This design was run with modified .lib files in place of the original ASAP7 PDK's. Gate delays, capacitances and power were changed (see the excerpt below), so these are not the results of the original ASAP7. The PDK's .lef, .gds and wire RC files are unchanged.

## src/rtl/spi_pkg.sv

```systemverilog
// Shared types and default parameters for the parametrised SPI master.
package spi_pkg;

  typedef enum logic [1:0] {IDLE, LEAD, XFER, TRAIL} spi_state_e;

  typedef struct packed {
    logic cpol;
    logic cpha;
  } spi_cfg_t;

  localparam int SPI_DATA_W = 8;
  localparam int SPI_NUM_CS = 1;
  localparam int SPI_DIV_W  = 8;

endpackage

```

## src/rtl/spi_clk_div.sv

```systemverilog
// SCLK half-period divider: while enabled, tick is high on the last cycle of every
// H = load_val+1 cycles; load restarts the count and captures the period.
module spi_clk_div
  import spi_pkg::*;
#(
  parameter int DIV_W = SPI_DIV_W
) (
  input  logic             clk,
  input  logic             rst_n,
  input  logic             en,
  input  logic             load,
  input  logic [DIV_W-1:0] load_val,
  output logic             tick
);

  logic [DIV_W-1:0] cnt;
  logic [DIV_W-1:0] period;

  always_ff @(posedge clk or negedge rst_n) begin
    if (!rst_n) begin
      cnt    <= '0;
      period <= '0;
    end else if (load) begin
      cnt    <= load_val;
      period <= load_val;
    end else if (en) begin
      if (cnt == '0) cnt <= period;
      else           cnt <= cnt - 1'b1;
    end
  end

  assign tick = en && (cnt == '0);

endmodule

```

## src/rtl/spi_master_param.sv

```systemverilog
// Parametrised SPI master: DATA_W-bit words, NUM_CS selects, runtime CPOL/CPHA, SCLK half-period clk_div+1.
// Define SPI_MASTER_LSB_FIRST_EN to add the lsb_first port selecting per-transfer bit order.
module spi_master_param
  import spi_pkg::*;
#(
  parameter  int DATA_W   = SPI_DATA_W,
  parameter  int NUM_CS   = SPI_NUM_CS,
  parameter  int DIV_W    = SPI_DIV_W,
  localparam int CS_SEL_W = (NUM_CS > 1) ? $clog2(NUM_CS) : 1
) (
  input  logic                clk,
  input  logic                rst_n,
  input  logic                start,
  input  logic                cpol,
  input  logic                cpha,
  input  logic [DIV_W-1:0]    clk_div,
  input  logic [CS_SEL_W-1:0] cs_sel,
  input  logic [DATA_W-1:0]   tx_data,
  output logic [DATA_W-1:0]   rx_data,
  output logic                busy,
  output logic                done,
  output logic                sclk,
  output logic                mosi,
  input  logic                miso,
`ifdef SPI_MASTER_LSB_FIRST_EN
  input  logic                lsb_first,
`endif
  output logic [NUM_CS-1:0]   cs_n
);

  localparam int EDGE_W = $clog2(2*DATA_W + 1);
  localparam logic [EDGE_W-1:0] EDGES     = EDGE_W'(2*DATA_W);
  localparam logic [EDGE_W-1:0] LAST_EDGE = EDGE_W'(2*DATA_W - 1);

  spi_state_e        state, state_d;
  spi_cfg_t          cfg;
  logic [DATA_W-1:0] tx_sh;
  logic [DATA_W-1:0] rx_sh;
  logic [EDGE_W-1:0] edge_cnt;
  logic              tick;
  logic              start_ok;
  logic              edge_ev;
  logic              sample;
  logic              lsb_in;
  logic              lsb_q;

  function automatic logic head(input logic [DATA_W-1:0] v, input logic lsb);
    return lsb ? v[0] : v[DATA_W-1];
  endfunction

  function automatic logic [DATA_W-1:0] advance(input logic [DATA_W-1:0] v, input logic lsb);
    return lsb ? (v >> 1) : (v << 1);
  endfunction

  function automatic logic [DATA_W-1:0] capture(input logic [DATA_W-1:0] v, input logic b,
                                                input logic lsb);
    return lsb ? {b, v[DATA_W-1:1]} : {v[DATA_W-2:0], b};
  endfunction

`ifdef SPI_MASTER_LSB_FIRST_EN
  assign lsb_in = lsb_first;
  always_ff @(posedge clk or negedge rst_n) begin
    if (!rst_n)        lsb_q <= 1'b0;
    else if (start_ok) lsb_q <= lsb_first;
  end
`else
  assign lsb_in = 1'b0;
  assign lsb_q  = 1'b0;
`endif

  spi_clk_div #(.DIV_W(DIV_W)) u_div (
    .clk      (clk),
    .rst_n    (rst_n),
    .en       (state != IDLE),
    .load     (start_ok),
    .load_val (clk_div),
    .tick     (tick)
  );

  // The LEAD tick produces the first leading edge; XFER ticks produce the rest,
  // and the XFER tick after the last edge closes the final half-period.
  assign edge_ev = tick && ((state == LEAD) || ((state == XFER) && (edge_cnt != EDGES)));
  assign sample  = ~edge_cnt[0] ^ cfg.cpha;

  always_ff @(posedge clk or negedge rst_n) begin
    if (!rst_n) state <= IDLE;
    else        state <= state_d;
  end

  always_comb begin
    state_d  = state;
    start_ok = 1'b0;
    case (state)
      IDLE: begin
        if (start && (32'(cs_sel) < NUM_CS)) begin
          start_ok = 1'b1;
          state_d  = LEAD;
        end
      end
      LEAD:    if (tick) state_d = XFER;
      XFER:    if (tick && (edge_cnt == EDGES)) state_d = TRAIL;
      TRAIL:   if (tick) state_d = IDLE;
      default: state_d = IDLE;
    endcase
  end

  always_ff @(posedge clk or negedge rst_n) begin
    if (!rst_n) begin
      cfg      <= '0;
      tx_sh    <= '0;
      rx_sh    <= '0;
      edge_cnt <= '0;
      rx_data  <= '0;
      busy     <= 1'b0;
      done     <= 1'b0;
      sclk     <= 1'b0;
      mosi     <= 1'b0;
      cs_n     <= '1;
    end else begin
      done <= 1'b0;
      case (state)
        IDLE: begin
          sclk <= cpol;
          if (start_ok) begin
            cfg      <= '{cpol: cpol, cpha: cpha};
            cs_n     <= ~(NUM_CS'(1) << cs_sel);
            busy     <= 1'b1;
            edge_cnt <= '0;
            rx_sh    <= '0;
            // cpha=0 presents the first bit before the first edge; cpha=1 on it.
            if (cpha) begin
              mosi  <= 1'b0;
              tx_sh <= tx_data;
            end else begin
              mosi  <= head(tx_data, lsb_in);
              tx_sh <= advance(tx_data, lsb_in);
            end
          end
        end
        LEAD, XFER: begin
          if (edge_ev) begin
            sclk     <= ~sclk;
            edge_cnt <= edge_cnt + 1'b1;
            if (sample) begin
              rx_sh <= capture(rx_sh, miso, lsb_q);
            end else if (edge_cnt != LAST_EDGE) begin
              mosi  <= head(tx_sh, lsb_q);
              tx_sh <= advance(tx_sh, lsb_q);
            end
          end
        end
        TRAIL: begin
          sclk <= cfg.cpol;
          if (tick) begin
            done    <= 1'b1;
            busy    <= 1'b0;
            cs_n    <= '1;
            rx_data <= rx_sh;
          end
        end
        default: ;
      endcase
    end
  end

endmodule

```

## config.mk

```make
export PLATFORM = asap7
export DESIGN_NAME = spi_master_param
export DESIGN_NICKNAME = d
export VERILOG_FILES = /design/src/rtl/spi_pkg.sv /design/src/rtl/spi_clk_div.sv /design/src/rtl/spi_master_param.sv
export SDC_FILE = /design/constraint.sdc
export NUM_CORES = 1
export LEC_CHECK = 0
export BC_NLDM_LIB_FILES = /design/modified/asap7sc7p5t_AO_RVT_FF_nldm_211120.lib /design/modified/asap7sc7p5t_INVBUF_RVT_FF_nldm_220122.lib /design/modified/asap7sc7p5t_OA_RVT_FF_nldm_211120.lib /design/modified/asap7sc7p5t_SIMPLE_RVT_FF_nldm_211120.lib /design/modified/asap7sc7p5t_SEQ_RVT_FF_nldm_220123.lib
export BUFFER_PORTS_ARGS = -buffer_cell BUFx2_ASAP7_75t_R
export CAP_MARGIN = 20
export CORE_MARGIN = 1.5
export CORE_UTILIZATION = 40
export CORNER = BC
export CTS_CLUSTER_SIZE = 40
export DETAILED_ROUTE_END_ITERATION = 12
export PLACE_DENSITY = 0.58
export SLEW_MARGIN = 20
export SYNTH_ARGS = -nofsm -noshare
export SYNTH_HDL_FRONTEND = slang
export SYNTH_SLANG_ARGS = --single-unit
export TNS_END_PERCENT = 20
```

## constraint.sdc

```tcl
# times in ps, capacitances in fF
create_clock -name clk -period 330 [get_ports clk]
set_clock_uncertainty 10 [all_clocks]
set_input_delay 16.5 -clock clk [delete_from_list [all_inputs] [get_ports clk]]
set_output_delay 16.5 -clock clk [all_outputs]
set_load 0.5 [all_outputs]
```

## asap7_excerpts/config.mk

```make
# Excerpt of asap7/config.mk
# The design's config.mk overrides what is set with ?=.
export DONT_USE_CELLS          = *x1p*_ASAP7* *xp*_ASAP7*
export DONT_USE_CELLS          += SDF* ICG*
export MIN_ROUTING_LAYER       ?= M2
export MIN_CLK_ROUTING_LAYER   ?= M4
export MAX_ROUTING_LAYER       ?= M7
```

## asap7_excerpts/tech.lef

```lef
# Excerpt of asap7/lef/asap7_tech_1x_201209.lef
LAYER M2
  TYPE ROUTING ;
  DIRECTION HORIZONTAL ;
  WIDTH 0.018 ;
  PITCH 0.045 0.036 ;
END M2
LAYER M3
  TYPE ROUTING ;
  DIRECTION VERTICAL ;
  PITCH 0.036 ;
  WIDTH 0.018 ;
END M3
LAYER M4
  TYPE ROUTING ;
  DIRECTION HORIZONTAL ;
  PITCH 0.048 ;
  WIDTH 0.024 ;
END M4
LAYER M5
  TYPE ROUTING ;
  DIRECTION VERTICAL ;
  PITCH 0.048 ;
  WIDTH 0.024 ;
END M5
LAYER M6
  TYPE ROUTING ;
  DIRECTION HORIZONTAL ;
  PITCH 0.064 ;
  WIDTH 0.032 ;
END M6
LAYER M7
  TYPE ROUTING ;
  DIRECTION VERTICAL ;
  PITCH 0.064 ;
  WIDTH 0.032 ;
  TYPE ROUTING ;
  DIRECTION VERTICAL ;
END M7
# Excerpt of asap7/lef/asap7sc7p5t_28_R_1x_220121a.lef
SITE asap7sc7p5t
  CLASS CORE ;
  SIZE 0.054 BY 0.270 ;
END asap7sc7p5t
```

## asap7_excerpts/setRC.tcl

```tcl
# Excerpt of asap7/setRC.tcl
# Resistance in kohm and capacitance in fF, per um of wire. Final timing uses extracted values instead.
set_layer_rc -layer M2 -resistance 4.62311E-02 -capacitance 1.84542E-01
set_layer_rc -layer M3 -resistance 3.63251E-02 -capacitance 1.53955E-01
set_layer_rc -layer M4 -resistance 2.03083E-02 -capacitance 1.89434E-01
set_layer_rc -layer M5 -resistance 1.93005E-02 -capacitance 1.71593E-01
set_layer_rc -layer M6 -resistance 1.18619E-02 -capacitance 1.76146E-01
set_layer_rc -layer M7 -resistance 1.25311E-02 -capacitance 1.47030E-01
set_wire_rc -signal -resistance 3.23151E-02 -capacitance 1.73323E-01
set_wire_rc -clock -resistance 5.13971E-02 -capacitance 1.44549E-01
```

## asap7_excerpts/modified/cells.lib

```liberty
/* modified .lib (not the original values) */
/* Excerpt of the modified library that the flow read. Cells: for some kinds of gate, the type with
   the most total area after synthesis of run 1. It also covers part of the worst setup path after
   layout of run 1. Some of that path's arcs have their delay table, with only the index points near
   the path's slews and loads. Where several tables fit an arc's edges, the slowest sets its delay;
   tables that set no delay on this path are left out. The other tables are samples, cut to their
   first index points. All files have the units and conditions of the first. Everything else is left
   out. */
/* /design/modified/asap7sc7p5t_AO_RVT_FF_nldm_211120.lib (modified) */
library (asap7sc7p5t_AO_RVT_FF_nldm_211120) {
  delay_model : table_lookup;
  capacitive_load_unit (1,ff);
  leakage_power_unit : "1pW";
  time_unit : "1ps";
  voltage_unit : "1V";
  nom_voltage : 0.77;
  lu_table_template (delay_template_7x7_x1) {
    variable_1 : input_net_transition;
    variable_2 : total_output_net_capacitance;
  }
  power_lut_template (power_template_7x7_x1) {
    variable_1 : input_transition_time;
    variable_2 : total_output_net_capacitance;
  }
  cell (AO21x1_ASAP7_75t_R) {
    area : 0.08748;
    leakage_power () {
      value : 54.9501;
    }
    pin (Y) {
      direction : output;
      function : "(A1 * A2) + (B)";
      internal_power () {
        related_pin : "B";
        when : "(!A1 * !A2)";
        rise_power (power_template_7x7_x1) {
          index_1 ("5, 10");
          index_2 ("0.72, 1.44, 2.88");
          values ( \
            "0.110861, 0.116076, 0.120599", \
            "0.105538, 0.10983, 0.114511" \
          );
        }
      }
    }
    pin (A1) {
      direction : input;
      capacitance : 0.558007;
      rise_capacitance : 0.558007;
      fall_capacitance : 0.550437;
    }
    pin (A2) {
      direction : input;
      capacitance : 0.570756;
      rise_capacitance : 0.570756;
      fall_capacitance : 0.570601;
    }
    pin (B) {
      direction : input;
      capacitance : 0.571017;
      rise_capacitance : 0.564136;
      fall_capacitance : 0.571017;
    }
  }
  cell (AOI21x1_ASAP7_75t_R) {
    area : 0.11664;
    pin (Y) {
      direction : output;
      function : "(!A1 * !B) + (!A2 * !B)";
      timing () {
        related_pin : "A1";
        timing_sense : negative_unate;
        timing_type : combinational;
        cell_rise (delay_template_7x7_x1) {
          index_1 ("40, 80, 160");
          index_2 ("0.36, 0.72");
          values ( \
            "17.0545, 19.8467", \
            "21.6364, 25.1862", \
            "28.6119, 33.2829" \
          );
        }
      }
    }
    pin (A1) {
      direction : input;
      capacitance : 1.11581;
      rise_capacitance : 1.10095;
      fall_capacitance : 1.11581;
    }
    pin (A2) {
      direction : input;
      capacitance : 0.980793;
      rise_capacitance : 0.979956;
      fall_capacitance : 0.980793;
    }
    pin (B) {
      direction : input;
      capacitance : 1.11746;
      rise_capacitance : 1.11746;
      fall_capacitance : 1.11522;
    }
  }
}
/* /design/modified/asap7sc7p5t_INVBUF_RVT_FF_nldm_220122.lib (modified) */
library (asap7sc7p5t_INVBUF_RVT_FF_nldm_211120) {
  lu_table_template (delay_template_7x7_x1) {
    variable_1 : input_net_transition;
    variable_2 : total_output_net_capacitance;
  }
  cell (BUFx2_ASAP7_75t_R) {
    area : 0.0729;
    leakage_power () {
      value : 41.7497;
    }
    pin (Y) {
      direction : output;
      function : "A";
    }
    pin (A) {
      direction : input;
      capacitance : 0.582812;
      rise_capacitance : 0.582812;
      fall_capacitance : 0.582473;
    }
  }
  cell (BUFx3_ASAP7_75t_R) {
    area : 0.08748;
    pin (Y) {
      direction : output;
      function : "A";
      timing () {
        related_pin : "A";
        timing_sense : positive_unate;
        timing_type : combinational;
        cell_fall (delay_template_7x7_x1) {
          index_1 ("20, 40, 80, 160");
          index_2 ("5.76, 11.52");
          values ( \
            "32.2179, 39.5328", \
            "39.5635, 47.0223", \
            "49.8484, 57.4821", \
            "64.063, 72.1158" \
          );
        }
      }
    }
    pin (A) {
      direction : input;
      capacitance : 0.700448;
      rise_capacitance : 0.7003;
      fall_capacitance : 0.700448;
    }
  }
  cell (INVx1_ASAP7_75t_R) {
    area : 0.04374;
    leakage_power () {
      value : 23.8098;
    }
    pin (Y) {
      direction : output;
      function : "!A";
      timing () {
        related_pin : "A";
        timing_sense : negative_unate;
        timing_type : combinational;
        cell_rise (delay_template_7x7_x1) {
          index_1 ("5, 10, 20");
          index_2 ("0.72, 1.44, 2.88");
          values ( \
            "7.20728, 9.94776, 15.314", \
            "9.2583, 12.2814, 17.6235", \
            "12.1609, 16.1764, 22.504" \
          );
        }
      }
    }
    pin (A) {
      direction : input;
      capacitance : 0.69739;
      rise_capacitance : 0.697352;
      fall_capacitance : 0.69739;
    }
  }
}
/* /design/modified/asap7sc7p5t_OA_RVT_FF_nldm_211120.lib (modified) */
library (asap7sc7p5t_OA_RVT_FF_nldm_211120) {
  lu_table_template (delay_template_7x7_x1) {
    variable_1 : input_net_transition;
    variable_2 : total_output_net_capacitance;
  }
  cell (OA21x2_ASAP7_75t_R) {
    area : 0.10206;
    leakage_power () {
      value : 91.1626;
    }
    pin (Y) {
      direction : output;
      function : "(A1 * B) + (A2 * B)";
      timing () {
        related_pin : "B";
        timing_sense : positive_unate;
        timing_type : combinational;
        when : "(A1 * !A2)";
        cell_rise (delay_template_7x7_x1) {
          index_1 ("20, 40, 80");
          index_2 ("2.88, 5.76, 11.52, 23.04");
          values ( \
            "28.9944, 34.9107, 45.6601, 66.3718", \
            "32.8389, 38.8434, 49.7063, 70.4614", \
            "38.3141, 44.4061, 55.2945, 76.2026" \
          );
        }
      }
    }
    pin (A1) {
      direction : input;
      capacitance : 0.581256;
      rise_capacitance : 0.573513;
      fall_capacitance : 0.581256;
    }
    pin (A2) {
      direction : input;
      capacitance : 0.609581;
      rise_capacitance : 0.609581;
      fall_capacitance : 0.609516;
    }
    pin (B) {
      direction : input;
      capacitance : 0.598142;
      rise_capacitance : 0.598142;
      fall_capacitance : 0.591497;
    }
  }
}
/* /design/modified/asap7sc7p5t_SIMPLE_RVT_FF_nldm_211120.lib (modified) */
library (asap7sc7p5t_SIMPLE_RVT_FF_nldm_250407) {
  lu_table_template (delay_template_7x7) {
    variable_1 : input_net_transition;
    variable_2 : total_output_net_capacitance;
  }
  power_lut_template (power_template_7x7) {
    variable_1 : input_transition_time;
    variable_2 : total_output_net_capacitance;
  }
  cell (AND3x1_ASAP7_75t_R) {
    area : 0.08748;
    cell_leakage_power : 43.2031;
    leakage_power () {
      value : 43.2031;
    }
    pin (Y) {
      direction : output;
      function : "(A * B * C)";
      timing () {
        related_pin : "A";
        timing_sense : positive_unate;
        timing_type : combinational;
        cell_rise (delay_template_7x7) {
          index_1 ("5, 10, 20");
          index_2 ("0.72, 1.44, 2.88");
          values ( \
            "16.9965, 19.7588, 24.4757", \
            "18.3515, 21.0985, 25.808", \
            "21.0374, 23.7988, 28.5232" \
          );
        }
      }
    }
    pin (A) {
      direction : input;
      capacitance : 0.561857;
      rise_capacitance : 0.561083;
      fall_capacitance : 0.561857;
    }
    pin (B) {
      direction : input;
      capacitance : 0.526704;
      rise_capacitance : 0.526704;
      fall_capacitance : 0.517097;
    }
    pin (C) {
      direction : input;
      capacitance : 0.555059;
      rise_capacitance : 0.555059;
      fall_capacitance : 0.544791;
    }
  }
  cell (NAND2x1_ASAP7_75t_R) {
    area : 0.08748;
    cell_leakage_power : 57.688;
    leakage_power () {
      value : 57.688;
    }
    pin (Y) {
      direction : output;
      function : "(!A) + (!B)";
      timing () {
        related_pin : "A";
        timing_sense : negative_unate;
        timing_type : combinational;
        cell_rise (delay_template_7x7) {
          index_1 ("5, 10");
          index_2 ("0.72, 1.44, 2.88");
          values ( \
            "8.53043, 10.7329, 15.0142", \
            "10.3334, 12.549, 16.8595" \
          );
        }
      }
      internal_power () {
        related_pin : "B";
        rise_power (power_template_7x7) {
          index_1 ("5, 10, 20");
          index_2 ("0.72, 1.44, 2.88");
          values ( \
            "0.173525, 0.189719, 0.204536", \
            "0.158265, 0.172315, 0.188657", \
            "0.15287, 0.161275, 0.172551" \
          );
        }
      }
    }
    pin (A) {
      direction : input;
      capacitance : 0.960292;
      rise_capacitance : 0.960292;
      fall_capacitance : 0.930326;
    }
    pin (B) {
      direction : input;
      capacitance : 0.961689;
      rise_capacitance : 0.960257;
      fall_capacitance : 0.961689;
    }
  }
  cell (NOR2x1_ASAP7_75t_R) {
    area : 0.08748;
    cell_leakage_power : 28.8999;
    leakage_power () {
      value : 28.8999;
    }
    pin (Y) {
      direction : output;
      function : "(!A * !B)";
    }
    pin (A) {
      direction : input;
      capacitance : 0.827974;
      rise_capacitance : 0.80009;
      fall_capacitance : 0.827974;
    }
    pin (B) {
      direction : input;
      capacitance : 0.839184;
      rise_capacitance : 0.839184;
      fall_capacitance : 0.837695;
    }
  }
  cell (NOR2x2_ASAP7_75t_R) {
    area : 0.1458;
    pin (Y) {
      direction : output;
      function : "(!A * !B)";
      timing () {
        related_pin : "B";
        timing_sense : negative_unate;
        timing_type : combinational;
        cell_fall (delay_template_7x7) {
          index_1 ("40, 80, 160");
          index_2 ("2.88, 5.76, 11.52");
          values ( \
            "16.4081, 22.5488, 32.1704", \
            "21.0482, 29.1458, 41.841", \
            "27.2517, 37.79, 54.6188" \
          );
        }
      }
    }
    pin (A) {
      direction : input;
      capacitance : 1.60232;
      rise_capacitance : 1.54947;
      fall_capacitance : 1.60232;
    }
    pin (B) {
      direction : input;
      capacitance : 1.6922;
      rise_capacitance : 1.6922;
      fall_capacitance : 1.68899;
    }
  }
  cell (OR3x1_ASAP7_75t_R) {
    area : 0.08748;
    cell_leakage_power : 44.4121;
    leakage_power () {
      value : 44.4121;
    }
    pin (Y) {
      direction : output;
      function : "(A) + (B) + (C)";
      timing () {
        related_pin : "A";
        timing_sense : positive_unate;
        timing_type : combinational;
        cell_rise (delay_template_7x7) {
          index_1 ("5, 10, 20");
          index_2 ("0.72, 1.44, 2.88");
          values ( \
            "10.9841, 13.2727, 17.5624", \
            "12.5314, 14.8229, 19.1209", \
            "14.645, 16.9695, 21.3263" \
          );
        }
      }
    }
    pin (A) {
      direction : input;
      capacitance : 0.738675;
      rise_capacitance : 0.738675;
      fall_capacitance : 0.737288;
    }
    pin (B) {
      direction : input;
      capacitance : 0.692901;
      rise_capacitance : 0.67965;
      fall_capacitance : 0.692901;
    }
    pin (C) {
      direction : input;
      capacitance : 0.730283;
      rise_capacitance : 0.715474;
      fall_capacitance : 0.730283;
    }
  }
  cell (TIEHIx1_ASAP7_75t_R) {
    area : 0.04374;
    cell_leakage_power : 0.536205;
    leakage_power () {
      value : 0.536205;
    }
    pin (H) {
      direction : output;
      function : "1";
    }
  }
  cell (XNOR2x2_ASAP7_75t_R) {
    area : 0.16038;
    cell_leakage_power : 104.968;
    leakage_power () {
      value : 104.968;
    }
    pin (Y) {
      direction : output;
      function : "(A * B) + (!A * !B)";
    }
    pin (A) {
      direction : input;
      capacitance : 1.08224;
      rise_capacitance : 1.07583;
      fall_capacitance : 1.08224;
    }
    pin (B) {
      direction : input;
      capacitance : 1.01434;
      rise_capacitance : 1.01434;
      fall_capacitance : 0.918217;
    }
  }
  cell (XOR2x2_ASAP7_75t_R) {
    area : 0.16038;
    pin (Y) {
      direction : output;
      function : "(A * !B) + (!A * B)";
      timing () {
        related_pin : "A";
        timing_sense : non_unate;
        timing_type : combinational;
        cell_rise (delay_template_7x7) {
          index_1 ("10, 20, 40");
          index_2 ("11.52, 23.04, 46.08");
          values ( \
            "54.9554, 76.0266, 117.741", \
            "58.5174, 79.5978, 121.307", \
            "63.7127, 84.8225, 126.528" \
          );
        }
      }
    }
    pin (A) {
      direction : input;
      capacitance : 0.995826;
      rise_capacitance : 0.918719;
      fall_capacitance : 0.995826;
    }
    pin (B) {
      direction : input;
      capacitance : 1.08174;
      rise_capacitance : 1.08174;
      fall_capacitance : 1.0752;
    }
  }
}
/* /design/modified/asap7sc7p5t_SEQ_RVT_FF_nldm_220123.lib (modified) */
library (asap7sc7p5t_SEQ_RVT_FF_nldm_220123) {
  lu_table_template (delay_template_7x7) {
    variable_1 : input_net_transition;
    variable_2 : total_output_net_capacitance;
  }
  power_lut_template (passive_power_template_7x1) {
    variable_1 : input_transition_time;
  }
  cell (DFFASRHQNx1_ASAP7_75t_R) {
    area : 0.37908;
    leakage_power () {
      value : 72.455;
    }
    pin (QN) {
      direction : output;
      function : "IQN";
      timing () {
        related_pin : "CLK";
        timing_sense : non_unate;
        timing_type : rising_edge;
        cell_fall (delay_template_7x7) {
          index_1 ("20, 40, 80");
          index_2 ("1.44, 2.88, 5.76");
          values ( \
            "59.997, 68.4728, 81.3782", \
            "65.5537, 74.0172, 86.933", \
            "72.9347, 81.403, 94.313" \
          );
        }
      }
    }
    pin (CLK) {
      direction : input;
      capacitance : 0.488057;
      rise_capacitance : 0.488057;
      fall_capacitance : 0.487869;
      internal_power () {
        when : "(!D * !RESETN * !SETN * !QN)";
        rise_power (passive_power_template_7x1) {
          index_1 ("5, 10");
          values ( \
            "0.21408, 0.210982" \
          );
        }
      }
    }
    pin (D) {
      direction : input;
      capacitance : 0.604726;
      rise_capacitance : 0.604726;
      fall_capacitance : 0.601896;
    }
    pin (RESETN) {
      direction : input;
      capacitance : 0.778822;
      rise_capacitance : 0.778822;
      fall_capacitance : 0.776294;
    }
    pin (SETN) {
      direction : input;
      capacitance : 1.12953;
      rise_capacitance : 1.12725;
      fall_capacitance : 1.12953;
    }
    ff (IQN,IQNN) {
      clear : "!SETN";
      clocked_on : "CLK";
      next_state : "!D";
      preset : "!RESETN";
    }
  }
}
```

# results with the modified .lib
== Yosys cells after proc, flatten, opt, wreduce, memory -nomap -nowiden ==
Cells that the tools add are included.

* Memory bits (writable): 0
* Flip-flop bits (word level): 54
* Memory bits (read-only): 0
* Bits in latches: 0
* Memories kept: 0
* Input bits: 23
* Word-level logic and storage cells: 96
* Output and inout bits: 13

* Bitwise logic cells: 4
* Add/subtract/negate cells: 2
* Reductions and logical operators: 20
* $mul: 0
* Equal/unequal tests: 15
* Div/mod/pow operators: 0
* Order comparisons: 1
* Shift operators: 1
* Mux-type cells: 39

{| class="wikitable"
|+ Operators with widths
! cell !! number
|-
| $mux 8 || 11
|-
| $pmux 8 s2 || 2
|-
| $ne 2x2->1 const B || 8
|-
| $mux 1 || 14
|-
| $mux 5 || 2
|-
| $pmux 5 s2 || 1
|-
| $logic_not 8->1 || 1
|-
| $mux 2 || 4
|-
| $pmux 2 s4 || 1
|-
| $reduce_and 4->1 || 2
|-
| $reduce_bool 2->1 || 4
|-
| $sub 8x1->8 const B || 1
|-
| $pmux 1 s2 || 3
|-
| $reduce_and 3->1 || 2
|-
| $add 5x1->5 const B || 1
|-
| $eq 5x5->1 const B || 1
|-
| $logic_and 1x1->1 || 5
|-
| $ne 5x4->1 const B || 1
|-
| $ne 5x5->1 const B || 1
|-
| $reduce_and 5->1 || 1
|-
| $eq 2x2->1 const B || 2
|-
| $reduce_and 2->1 || 2
|-
| $not 1->1 || 3
|-
| $pmux 1 s3 || 1
|-
| 8 further kinds || 8
|}

== Logic depth before layout (Yosys ltp) ==
Gate-level depths: netlist of run 1.

* Depth in word-level cells: 6
* Depth in mapped cells: 8

== Hierarchy ==
Synthesis of run 1 repeated with hierarchy kept, for this count alone.

* Cells, all modules: 295
* Area, all modules: 42.705 um^2

{| class="wikitable"
|+ Modules (own cells, without submodules)
! module !! cells each !! times used !! area an instance (um^2)
|-
| spi_master_param || 208 || 1 || 29.685
|-
| spi_clk_div || 87 || 1 || 13.020
|}

== Worst setup path before layout of run 1 ==
OpenSTA, ideal clock, no wires.

* Kind: register -> register
* From: reg u_div.cnt[0]
* To: reg tx_sh[0]
* Path buffers: 3
* Path slack: 28.7 ps
* Stages on the path, launching flop included: 9
* Period minus slack after synthesis: 301.3 ps
* Data arrival time: 270.2 ps
* Data required time: 298.9 ps
* Setup time: 21.1 ps
* Cells stage by stage: DFFASRHQNx1 -> AND4x1 -> BUFx6f -> AND3x1 -> AOI221x1 -> BUFx6f -> BUFx6f -> OR4x1 -> OAI21x1

* Word-level cells in the longest chain between the ends: 5

{| class="wikitable"
|+ Ends and longest elaborated chain
! what !! RTL line !! text
|-
| from (decl) || spi_clk_div.sv:16 || <nowiki>logic [DIV_W-1:0] cnt;</nowiki>
|-
| from (signal assigned) || spi_clk_div.sv:24 || <nowiki>cnt <= load_val;</nowiki>
|-
| from (signal assigned) || spi_clk_div.sv:27 || <nowiki>if (cnt == '0) cnt <= period;</nowiki>
|-
| from (signal assigned) || spi_clk_div.sv:28 || <nowiki>else cnt <= cnt - 1'b1;</nowiki>
|-
| $logic_not 8->1 || spi_clk_div.sv:32 || <nowiki>assign tick = en && (cnt == '0);</nowiki>
|-
| $logic_and 1x1->1 || spi_clk_div.sv:32 ||
|-
| $logic_and 1x1->1 || spi_master_param.sv:82 || <nowiki>assign edge_ev = tick && ((state == LEAD) || ((state == XFER) && (edge_cnt != EDGES)));</nowiki>
|-
| $ne 2x2->1 (no line) || - ||
|-
| $reduce_and 5->1 (no line) || - ||
|-
| to (signal assigned) || spi_master_param.sv:133 || <nowiki>tx_sh <= tx_data;</nowiki>
|-
| to (signal assigned) || spi_master_param.sv:136 || <nowiki>tx_sh <= advance(tx_data, lsb_in);</nowiki>
|-
| to (signal assigned) || spi_master_param.sv:148 || <nowiki>tx_sh <= advance(tx_sh, lsb_q);</nowiki>
|-
| to (decl) || spi_master_param.sv:37 || <nowiki>logic [DATA_W-1:0] tx_sh;</nowiki>
|}

Every way passes these cells.
A chain may end at the register's enable or synchronous reset.

== Final worst setup path of run 1 ==
* From: reg state[1]
* To: reg mosi

* Word-level cells in the longest chain between the ends: 6
* Elaborated cells on any way between the ends: 17
* Those cells by class: eq/ne (6); mux (2); reduce/logical (9)

{| class="wikitable"
|+ Ends and longest elaborated chain
! what !! RTL line !! text
|-
| from (decl) || spi_master_param.sv:35 || <nowiki>spi_state_e state, state_d;</nowiki>
|-
| from (signal assigned) || spi_master_param.sv:87 || <nowiki>else state <= state_d;</nowiki>
|-
| $eq 2x2->1 || spi_master_param.sv:82, spi_master_param.sv:121 ||
|-
| $logic_and 1x1->1 || spi_master_param.sv:82 ||
|-
| $logic_or 1x1->1 || spi_master_param.sv:82 ||
|-
| $logic_and 1x1->1 || spi_master_param.sv:82 ||
|-
| $ne 2x2->1 (no line) || - ||
|-
| $reduce_and 5->1 (no line) || - ||
|-
| to (signal assigned) || spi_master_param.sv:135 || <nowiki>mosi <= head(tx_data, lsb_in);</nowiki>
|-
| to (signal assigned) || spi_master_param.sv:147 || <nowiki>mosi <= head(tx_sh, lsb_q);</nowiki>
|-
| to (decl) || spi_master_param.sv:23 || <nowiki>output logic mosi,</nowiki>
|}

Parallel ways exist; a longest one is shown, timed or not.

== Cells and area after synthesis of run 1, for the excerpt's cell types ==
{| class="wikitable"
|+ Instances and area
! cell type !! number !! area (um^2)
|-
| DFFASRHQNx1 || 54 || 20.470
|-
| AO21x1 || 31 || 2.712
|-
| NAND2x1 || 23 || 2.012
|-
| INVx1 || 39 || 1.706
|-
| OA21x2 || 15 || 1.531
|-
| AOI21x1 || 12 || 1.400
|-
| OR3x1 || 12 || 1.050
|-
| NOR2x1 || 11 || 0.962
|-
| BUFx2 || 11 || 0.802
|-
| AND3x1 || 8 || 0.700
|-
| XNOR2x2 || 3 || 0.481
|-
| XOR2x2 || 2 || 0.321
|-
| BUFx3 || 3 || 0.262
|-
| NOR2x2 || 1 || 0.146
|-
| TIEHIx1 || 1 || 0.044
|-
| other types (15) || 65 || 7.815
|-
| total || 291 || 42.413
|}

== Cell delays on the worst setup path of the routed design of run 1 ==
Loads are pin plus wire capacitance. Wire resistance can move a delay away from a plain table lookup.

* Kind: register -> register
* Launch clock arrival: 69.5 ps

{| class="wikitable"
|+ Arc by arc
! cell type !! pins !! transitions !! wire delay to the input (ps) !! input slew (ps) !! fanout !! load capacitance (fF) !! cell delay (ps)
|-
| DFFASRHQNx1 || CLK->QN || rise->fall || 0.0 || 55.5 || 5 || 3.69 || 80.4
|-
| BUFx3 || A->Y || fall->fall || 0.2 || 42.5 || 10 || 8.58 || 43.6
|-
| XOR2x2 || A->Y || fall->rise || 0.3 || 28.8 || 16 || 12.74 || 61.3
|-
| OA21x2 || B->Y || rise->rise || 2.1 || 61.4 || 9 || 8.62 || 46.3
|-
| NOR2x2 || B->Y || rise->fall || 1.4 || 43.2 || 9 || 10.71 || 31.0
|-
| AOI21x1 || A1->Y || fall->rise || 1.1 || 42.7 || 1 || 0.65 || 19.7
|}

* Data arrival time: 357.0 ps
* Data required time: 372.6 ps
* Path slack: 15.6 ps

# results with the modified .lib
==> run metrics, run 1 <==
Worst-Margin Slew ~130 ps; Die X ~13 um; first-pass GRT wire length 1280 um; period utilization 95.3%; Via-to-Cell Ratio between 6 and 7; Worst Setup Start Kind flip-flop; RSZ-0062 raised after global routing false; synthesis-stage register bit count 54; Clock Sinks 54; setup TNS 0 ps; Ports 36; LEAKAGE a little under 20 nW; initial core utilization about two fifths; Port Buffer Count 35; Rel. slew slack 59.3%; maximum VDD drop between 2 and 2.5 mV; Power Density roughly 5400 nW/um^2; max-cap viol count 0; pin count of the biggest net entering global routing 37; Critical Path Fanout Max 16; CTS tree built; DR DRC count 0; layout cell share with drive strength beyond 1 35.4%; Num CTS Buffers 5; most numerous cell in the Yosys netlist DFFASRHQNx1; total gr overflow 0; routed len/inst about 1.5 um; Die ar. 177 um^2; Root Driver BUFx2; Hold Fails Final Rpt 0; Rows 37; Hold Crit Class in -> async; Gate Count Post-Synth around 290; worst path required time between 300 and 400 ps; CTS clk-pin slew, worst paths 56 ps; crit path time final between 300 and 400 ps; Post-DRT Antenna Nets 0; H-tree depth 2; Synth area leader DFFASRHQNx1; Die Ht about 13 um; 1st-iter DRT viols slightly above 90; multi-input combinational cell area approximately 18 um^2; status completed; FFs w/ async S/R, synth 100%; Total Power 298 uW; Synth area leaders DFFASRHQNx1 48%, AO21x1 6.4%, NAND2x1 4.7%, INVx1 4.0%, OA21x2 3.6%; first-pass iteration count of the detailed router 2; Synth Flop Type DFFASRHQNx1; Crit Path Category reg -> reg; Yosys warnings 1; largest buffer count on any clock path 2; synthesized cell area between 40 and 50 um^2; Yosys cell types 30; nets@finish 463; placed cell areas just under 50 um^2; Total GRT Usage under 10%; placed cells ~450; number of inserted diodes 0; Non-Filler Instances ~520; setup ws final 15.6 ps; Final Max Slew Viols 0; Synth top cells by count 54 x DFFASRHQNx1, 39 x INVx1, 31 x AO21x1; final-layout fill cell count 578; hold slack just over 4 ps; dpl hpwl between 500 and 600 um; element type at the critical path end flip-flop; core area just over 100 um^2; sequential area share after synthesis slightly below 50%; Final Routed Wirelength 769 um; worst path arrival time 357 ps; count of final setup violators 0; Peak Freq roughly 3200 MHz; Syn Area/Cell between 0.1 and 0.15 um^2; post-layout util between 50% and 60%; detailed-route via count roughly 3100; clock insertion delay at the later pin of the skew report roughly 70 ps; routability cong. roughly 0.52; vias in the first global route 2867; design area 54.6 um^2; synth-to-layout area growth 28.8%; Sequential cell area 20.5 um^2; pre-CTS setup slack around 10 ps; share of the synthesized area in the top cell type a little under 50%
## worst paths after layout
| kind | start | depth (start not counted) | to | slack [ps] |
|---|---|---|---|---|
| setup / recovery | state[1] | 5 | mosi | 16 |
| hold / removal | rst_n | 5 | rx_data[0] | 4 |
| setup reg to reg | state[1] | 5 | mosi | 16 |
| hold reg to reg | tx_sh[0] | 1 | tx_sh[0] | 41 |
| max in group asynchronous | rst_n | 5 | cs_n | 208 |
| min in group clk | clk_div[3] | 6 | u_div.period[3] | 6 |
## power by group
part           internal, mW  total [mW]  switching, mW
logic                0.0121      0.0303         0.0182
registers             0.117       0.117              0
clock network        0.0679       0.151         0.0827
## cells by family (layout without fill, tap and decap cells)
| group | count (synthesis) | count (layout) | synth area share, % |
|---|---|---|---|
| AO/OA/AOI/OAI | 101 | 101 | 26.3 |
| AND/OR/NAND/NOR | 72 | 72 | 15.4 |
| buffers and inverters | 58 | 155 | 8.04 |
| flip-flops | 54 | 54 | 48.3 |
| XOR/XNOR | 5 | 5 | 1.89 |
| other | 1 | 54 | 0.103 |
## worst max-delay path, stage by stage, from the launching register on
cell and delay, ps:
DFFASRHQNx1 80, BUFx3 44, XOR2x2 61, OA21x2 46, NOR2x2 31, AOI21x1 20
## per-layer routing
layer,track usage (%),wire (um)
M3,10.2,369
M7,0,0
M4,1.95,54
M2,12.8,320
M5,1.60,24
M6,0,0
## area by class of cell
| cell class | count | area share (%) |
|---|---|---|
| timing repair buffer | 107 | 15.2 |
| clock buffer | 7 | 1.84 |
| tap | 74 | 3.95 |
| clock inverter | 1 | 0.133 |
| tie | 54 | 4.32 |
| inverter | 40 | 3.23 |
| sequential | 54 | 37.5 |
| multi-input combinational | 178 | 33.8 |
## sequential cells by signal, indices dropped and copies added (netlist names)
register      flops
edge_cnt          5
mosi              1
rx_sh             8
state             2
u_div.period      8
done              1
sclk              1
u_div.cnt         8
tx_sh             8
busy              1
rx_data           8
cfg               2
cs_n              1
## layout by cell type, fill, tap and decap left out, drive strengths merged, types with 4 or more instances in the layout
master / netlist / routed
DFFASRHQN: 54 / 54
AO21: 31 / 31
AO22: 4 / 4
AND3: 8 / 8
OA211: 9 / 9
AND2: 6 / 6
OAI22: 8 / 8
OR3: 12 / 12
AO32: 5 / 5
OA21: 15 / 15
BUF: 18 / 114
OAI21: 12 / 12
AND4: 5 / 5
INV: 40 / 41
AOI21: 12 / 12
TIEHI: 1 / 54
NAND2: 23 / 23
NOR2: 12 / 12
## what timing repair did
item,in CTS,in global routing
resized for setup,0,0
hold buffers,54,0
setup buffers,0,1
setup endpoints to repair,0,7
hold endpoints to repair,56,0
Note: power is estimated with default switching activity, not from simulation.
==> run 2: changes to the inputs <==
CORE_ASPECT_RATIO = 0.6   (was not set)
clock period = 360 ps   (was 330 ps; I/O delays follow)
# results with the modified .lib
==> run metrics, run 2 (synthesis gave the netlist of run 1 again) <==
status completed; max-cap viol count 0 (unchanged); synth-to-layout area growth 24.3%; setup TNS 0 ps (unchanged); vias in the first global route 2765 (-3.6%); Final Routed Wirelength 828 um (+7.7%); first-pass GRT wire length 1360 um (+5.8%); Crit Path Category reg -> reg; M4 routed WL 73 um (+35%); clock insertion delay at the later pin of the skew report 71 ps (+2 ps); maximum VDD drop 2.31 mV (-5.5%); Rel. slew slack 52.3% (-7.0 points); Post-DRT Antenna Nets 0 (unchanged); dpl hpwl 587 um (+7.3%); element type at the critical path end flip-flop; Die X 16.3 um (+23%); Critical Path Fanout Max 9 (-7); worst path required time 404 ps (+32 ps); gr busiest metal M2; 1st-iter DRT viols 100 (+9.9%); M3 Use GR 9.09% (-1.1 points); period utilization 98.3% (+3.0 points); detailed-route via count 3090 (-0.19%); Hold Fails Final Rpt 0 (unchanged); nets@finish 446 (-3.7%); Peak Freq 2830 MHz (-11%); Root Driver BUFx4; setup ws final 6.09 ps (-9.50 ps); DR DRC count 0 (unchanged); count of final setup violators 0 (unchanged); H-tree depth 2 (unchanged); Num CTS Buffers 5 (unchanged); CTS tree built; Worst Setup Start Kind flip-flop; routability cong. 0.534 (+1.9%); crit path time final 354 ps (+39.5 ps); RSZ-0062 raised after global routing true; M2 usage 15.9% (+3.1 points); Worst-Margin Slew 153 ps (+22.5 ps); Die ar. 179 um^2 (+1.1%); worst path arrival time 398 ps (+41 ps); Total GRT Usage 5.73% (+0.33 points); M2 WL 394 um (+23%); LEAKAGE 19.0 nW (-3.6%); most frequent cells in the layout 79 x BUFx2, 54 x DFFASRHQNx1, 54 x TIEHIx1; Clock Sinks 54 (unchanged); number of inserted diodes 0 (unchanged); M4 Resource Use GR 1.88% (-0.069 points); Total Power 276 uW (-7.1%); Final Max Slew Viols 0 (unchanged); Power Density 5240 nW/um^2 (-3.8%); routed len/inst 1.72 um (+15%); Die Ht 11.0 um (-17%); initial core utilization 40.9% (-0.44 points); commonest non-fill, non-tap cell in the layout BUFx2; Via-to-Cell Ratio 6.41 (+6.6%); Ports 36 (unchanged); pre-CTS setup slack 19.2 ps (+9.22 ps); largest buffer count on any clock path 2 (unchanged); Hold Crit Class in -> reg; core area 104 um^2 (+1.1%); layout cell share with drive strength beyond 1 33.0% (-2.4 points); pin count of the biggest net entering global routing 37 (unchanged); WL M3 335 um (-9.2%); Port Buffer Count 35 (unchanged); total gr overflow 0 (unchanged); first-pass iteration count of the detailed router 3 (+1); Rows 29 (-22%); CTS clk-pin slew, worst paths 36 ps (-21 ps)
[run 2: cell count changes in the layout (fill, tap and decap cells not counted), moves of 3 or more]
cell and change:
BUFx6f -3, BUFx4 +5, BUFx3 -4, BUFx2 -15
[run 2: stage by stage]
| stage | area (um^2) | cells | utilization (%) | hold WS [ps] |
|---|---|---|---|---|
| 3_5_place_dp | 48.3 | 429 | 46.6 | 34.3 |
| 2_1_floorplan | 44.7 | 344 | - | -26.6 |
| 4_1_cts | 52.6 | 481 | 50.8 | 0.158 |
| 3_3_place_gp | 48.3 | 429 | 46.6 | 33.8 |
| 5_1_grt | 52.7 | 482 | 50.9 | 1.66 |
| 6_report | 52.7 | 482 | 50.9 | 1.73 |
[run 2: cell type report]
cell class | count | area [um^2]
Clock buffer | 7 | 1.06
Clock inverter | 1 | 0.0875
Fill cell | 599 | 50.9
Inverter | 40 | 1.76
Multi-Input combinational cell | 178 | 18.5
Sequential cell | 54 | 20.5
Tap cell | 58 | 1.69
Tie cell | 54 | 2.36
Timing Repair Buffer | 90 | 6.78
[run 2: critical path, cell delays in order, from the launching register on]
cell and delay [ps]:
DFFASRHQNx1 81, AND4x1 40, AND3x1 22, AOI221x1 55, BUFx3 57, OR4x1 35
OAI21x1 9, BUFx2 25
[run 2: path summary, 6_finish.rpt]
check / from / end / slack [ps] / cells past startpoint
worst max register to register: u_div.cnt[7] / tx_sh[0] / 6 / 7
min in group asynchronous: rst_n / cs_n / 7 / 5
worst max-delay path: u_div.cnt[7] / tx_sh[0] / 6 / 7
worst min register to register: u_div.period[4] / u_div.period[4] / 41 / 1
worst min-delay path: tx_data[4] / tx_sh[4] / 2 / 6
max in group asynchronous: rst_n / u_div.period[5] / 262 / 5
[run 2: timing repair]
item	CTS	global route
resized for setup	0	1
setup endpoints to repair	0	8
setup buffers	0	1
hold buffers	44	0
endpoints found under the hold margin	54	0
[run 2: metal layers]
metal	share of wire (%)	up-vias
M7	0	-
M6	0	0
M5	2.9	0
M4	8.8	25
M3	40	148
M2	48	1715
M1	-	1202
[run 2: where the power goes]
| group | leakage, nW | switching, mW | internal [mW] |
|---|---|---|---|
| clock | 0.496 | 0.0760 | 0.0684 |
| combinational | 16.1 | 0.0163 | 0.00955 |
| sequential | 2.44 | 0 | 0.106 |
==> run 3: changes to the inputs <==
--- a/config.mk
+++ b/config.mk
@@ -17,2 +17,3 @@
 export PLACE_DENSITY = 0.58
+export REMOVE_ABC_BUFFERS = 1
 export SLEW_MARGIN = 20
==> constraint.sdc (replaced) <==
# times in ps, capacitances in fF
create_clock -name clk -period 360 [get_ports clk]
set_clock_uncertainty 10 [all_clocks]
set_input_delay 0 -clock clk [delete_from_list [all_inputs] [get_ports clk]]
set_output_delay 0 -clock clk [all_outputs]
set_load 0.5 [all_outputs]
# results with the modified .lib
==> run metrics, run 3 (synthesis gave the netlist of run 1 again) <==
Pint 161 uW (-13%); worst reg2reg setup slack 16 ps (+10 ps); Via-to-Cell Ratio 6.31 (-1.5%); Ports 36 (unchanged); Port Buffer Count 35 (unchanged); Total Power 255 uW (-7.8%); count of final setup violators 0 (unchanged); Num CTS Buffers 5 (unchanged); layout cell share with drive strength beyond 1 36.7% (+3.6 points); 1st-iter DRT viols 89 (-11%); Root Driver BUFx4; commonest non-fill, non-tap cell in the layout BUFx2; family with the most delay on the worst path compound AO/OA/AOI/OAI gates; vias in the first global route 2849 (+3.0%); placed cells 433 (+0.93%); most frequent cells in the layout 101 x BUFx2, 54 x DFFASRHQNx1, 54 x TIEHIx1; M2 WL 384 um (-2.5%); LEAKAGE 19.6 nW (+3.2%); Worst-Margin Slew 124 ps (-28.7 ps); Rel. slew slack 61.2% (+9.0 points); largest buffer count on any clock path 2 (unchanged); Crit Reg-Reg Endpoint mosi; pin count of the biggest net entering global routing 37 (unchanged); first-pass GRT wire length 1360 um (about the same); final-layout fill cell count 573 (-4.3%); routed len/inst 1.61 um (-6.4%); Die Ht 11.0 um (unchanged); worst path required time 402 ps (-3 ps); hold-critical path endpoint u_div.period[7]; Die ar. 179 um^2 (unchanged); critical path's slowest cell DFFASRHQNx1; Post-DRT Antenna Nets 0 (unchanged); worst path cell trace AND4x1 > AND3x1 > AOI221x1 > BUFx3 > OA21x2 > AOI21x1; post-CTS sizing 0 (unchanged); setup ws final 16.1 ps (+10.0 ps); Crit Path Category reg -> reg; routability cong. 0.523 (-2.1%); CTS tree built; max incr delay on CP 71 ps (-10 ps); maximum VDD drop 1.78 mV (-23%); RSZ-0062 raised after global routing false; synth-to-layout area growth 28.2%; Highest Signal Layer M5; DR DRC count 0 (unchanged); Final Routed Wirelength 817 um (-1.3%); Total GRT Usage 5.63% (-0.10 points); WL M3 329 um (-1.8%); pre-CTS setup slack 3.48 ps (-15.7 ps); Critical Path Fanout Max 10 (+1); period utilization 95.5% (-2.8 points); worst reg-to-reg path cell count 6 (-1); hold path depth 5 (-1); H-tree depth 2 (unchanged); register share of total power 41.6% (+3.2 points); detailed-route via count 3207 (+3.8%); crit path time final 344 ps (-10.0 ps); dpl hpwl 569 um (-3.0%); element type at the critical path end flip-flop; nets@finish 472 (+5.8%); Comb power frac 11.4% (+2.1 points); Hold Crit Class in -> reg; status completed; Die X 16.3 um (unchanged); Final Max Slew Viols 0 (unchanged); Rows 29 (unchanged); initial core utilization 40.9% (unchanged); Power Density 4690 nW/um^2 (-11%); startpoint of the worst hold path clk_div[7]; worst reg2reg path startpoint u_div.cnt[3]; number of inserted diodes 0 (unchanged); worst path arrival time 385 ps (-13 ps); max-cap viol count 0 (unchanged); Clock Sinks 54 (unchanged); CP Buf/Inv Count 1 (-1); core area 104 um^2 (unchanged); total gr overflow 0 (unchanged); Non-Filler Instances 508 (+5.4%); M4 routed WL 82 um (+12%); Hold Fails Final Rpt 0 (unchanged); CTS clk-pin slew, worst paths 34 ps (-2 ps); NetSw 93.7 uW (+1.5%); Sw Share 36.8% (+3.4 points); post-layout util 52.5% (+1.6 points); Worst Setup Start Kind flip-flop; clock insertion delay at the later pin of the skew report 72 ps (about the same); first-pass iteration count of the detailed router 4 (+1); clock share of power 46.9% (-5.4 points); Peak Freq 2910 MHz (+2.9%)
-- run 3: worst max-delay path by stage --
stage,from,endpoint,cells after the start,slack (ps)
final,u_div.cnt[3],mosi,6,16
after detailed placement,u_div.cnt[3],rx_sh[3],5,3
after global placement,u_div.cnt[3],rx_sh[1],5,13
after floorplan,state[1],rx_sh[1],4,-203
after CTS,u_div.cnt[3],mosi,6,16
after global routing,u_div.cnt[3],tx_sh[0],6,6
-- run 3: final cells by class --
| cell class | count | area, um^2 | area share, % |
|---|---|---|---|
| Clock buffer | 6 | 0.685 | 1.26 |
| Clock inverter | 2 | 0.175 | 0.322 |
| Inverter | 40 | 1.76 | 3.24 |
| Multi-Input combinational cell | 178 | 18.5 | 34.0 |
| Sequential cell | 54 | 20.5 | 37.7 |
| Tap cell | 58 | 1.69 | 3.11 |
| Tie cell | 54 | 2.36 | 4.34 |
| Timing Repair Buffer | 116 | 8.73 | 16.1 |
-- run 3: tightest hold or removal path, cell delays in order --
cell	delay, ps
BUFx2	16
BUFx2	19
BUFx2	19
AO21x1	27
BUFx2	23
-- run 3: layer usage --
layer	global-route usage (%)	vias to the layer above
M3	9.06	155
M2	15.2	1775
M4	2.08	23
M7	0	-
M6	0	0
M5	1.42	0
M1	-	1254
-- run 3: through the flow --
stage,area [um^2],TNS (ps),hold slack (ps)
final,54.4,0,2.28
after global routing,54.4,0,2.03
after CTS,54.4,0,0.911
after detailed placement,48.6,0,8.65
after global placement,48.6,0,7.65
after floorplan,43.1,-3360,-44.6
-- run 3: repair_timing --
item / in CTS / in global routing
setup endpoints to repair: 7 / 0
setup buffers: 1 / 0
endpoints found under the hold margin: 50 / 0
hold buffers: 66 / 0
-- run 3: power by group through the flow --
stage	clock [mW]	combinational (mW)	sequential [mW]
global placement	0	0.0187	0.110
floorplan	0	0.00682	0.109
finish	0.120	0.0291	0.106
CTS	0.121	0.0290	0.106
global route	0.127	0.0311	0.106
detailed placement	0	0.0188	0.110
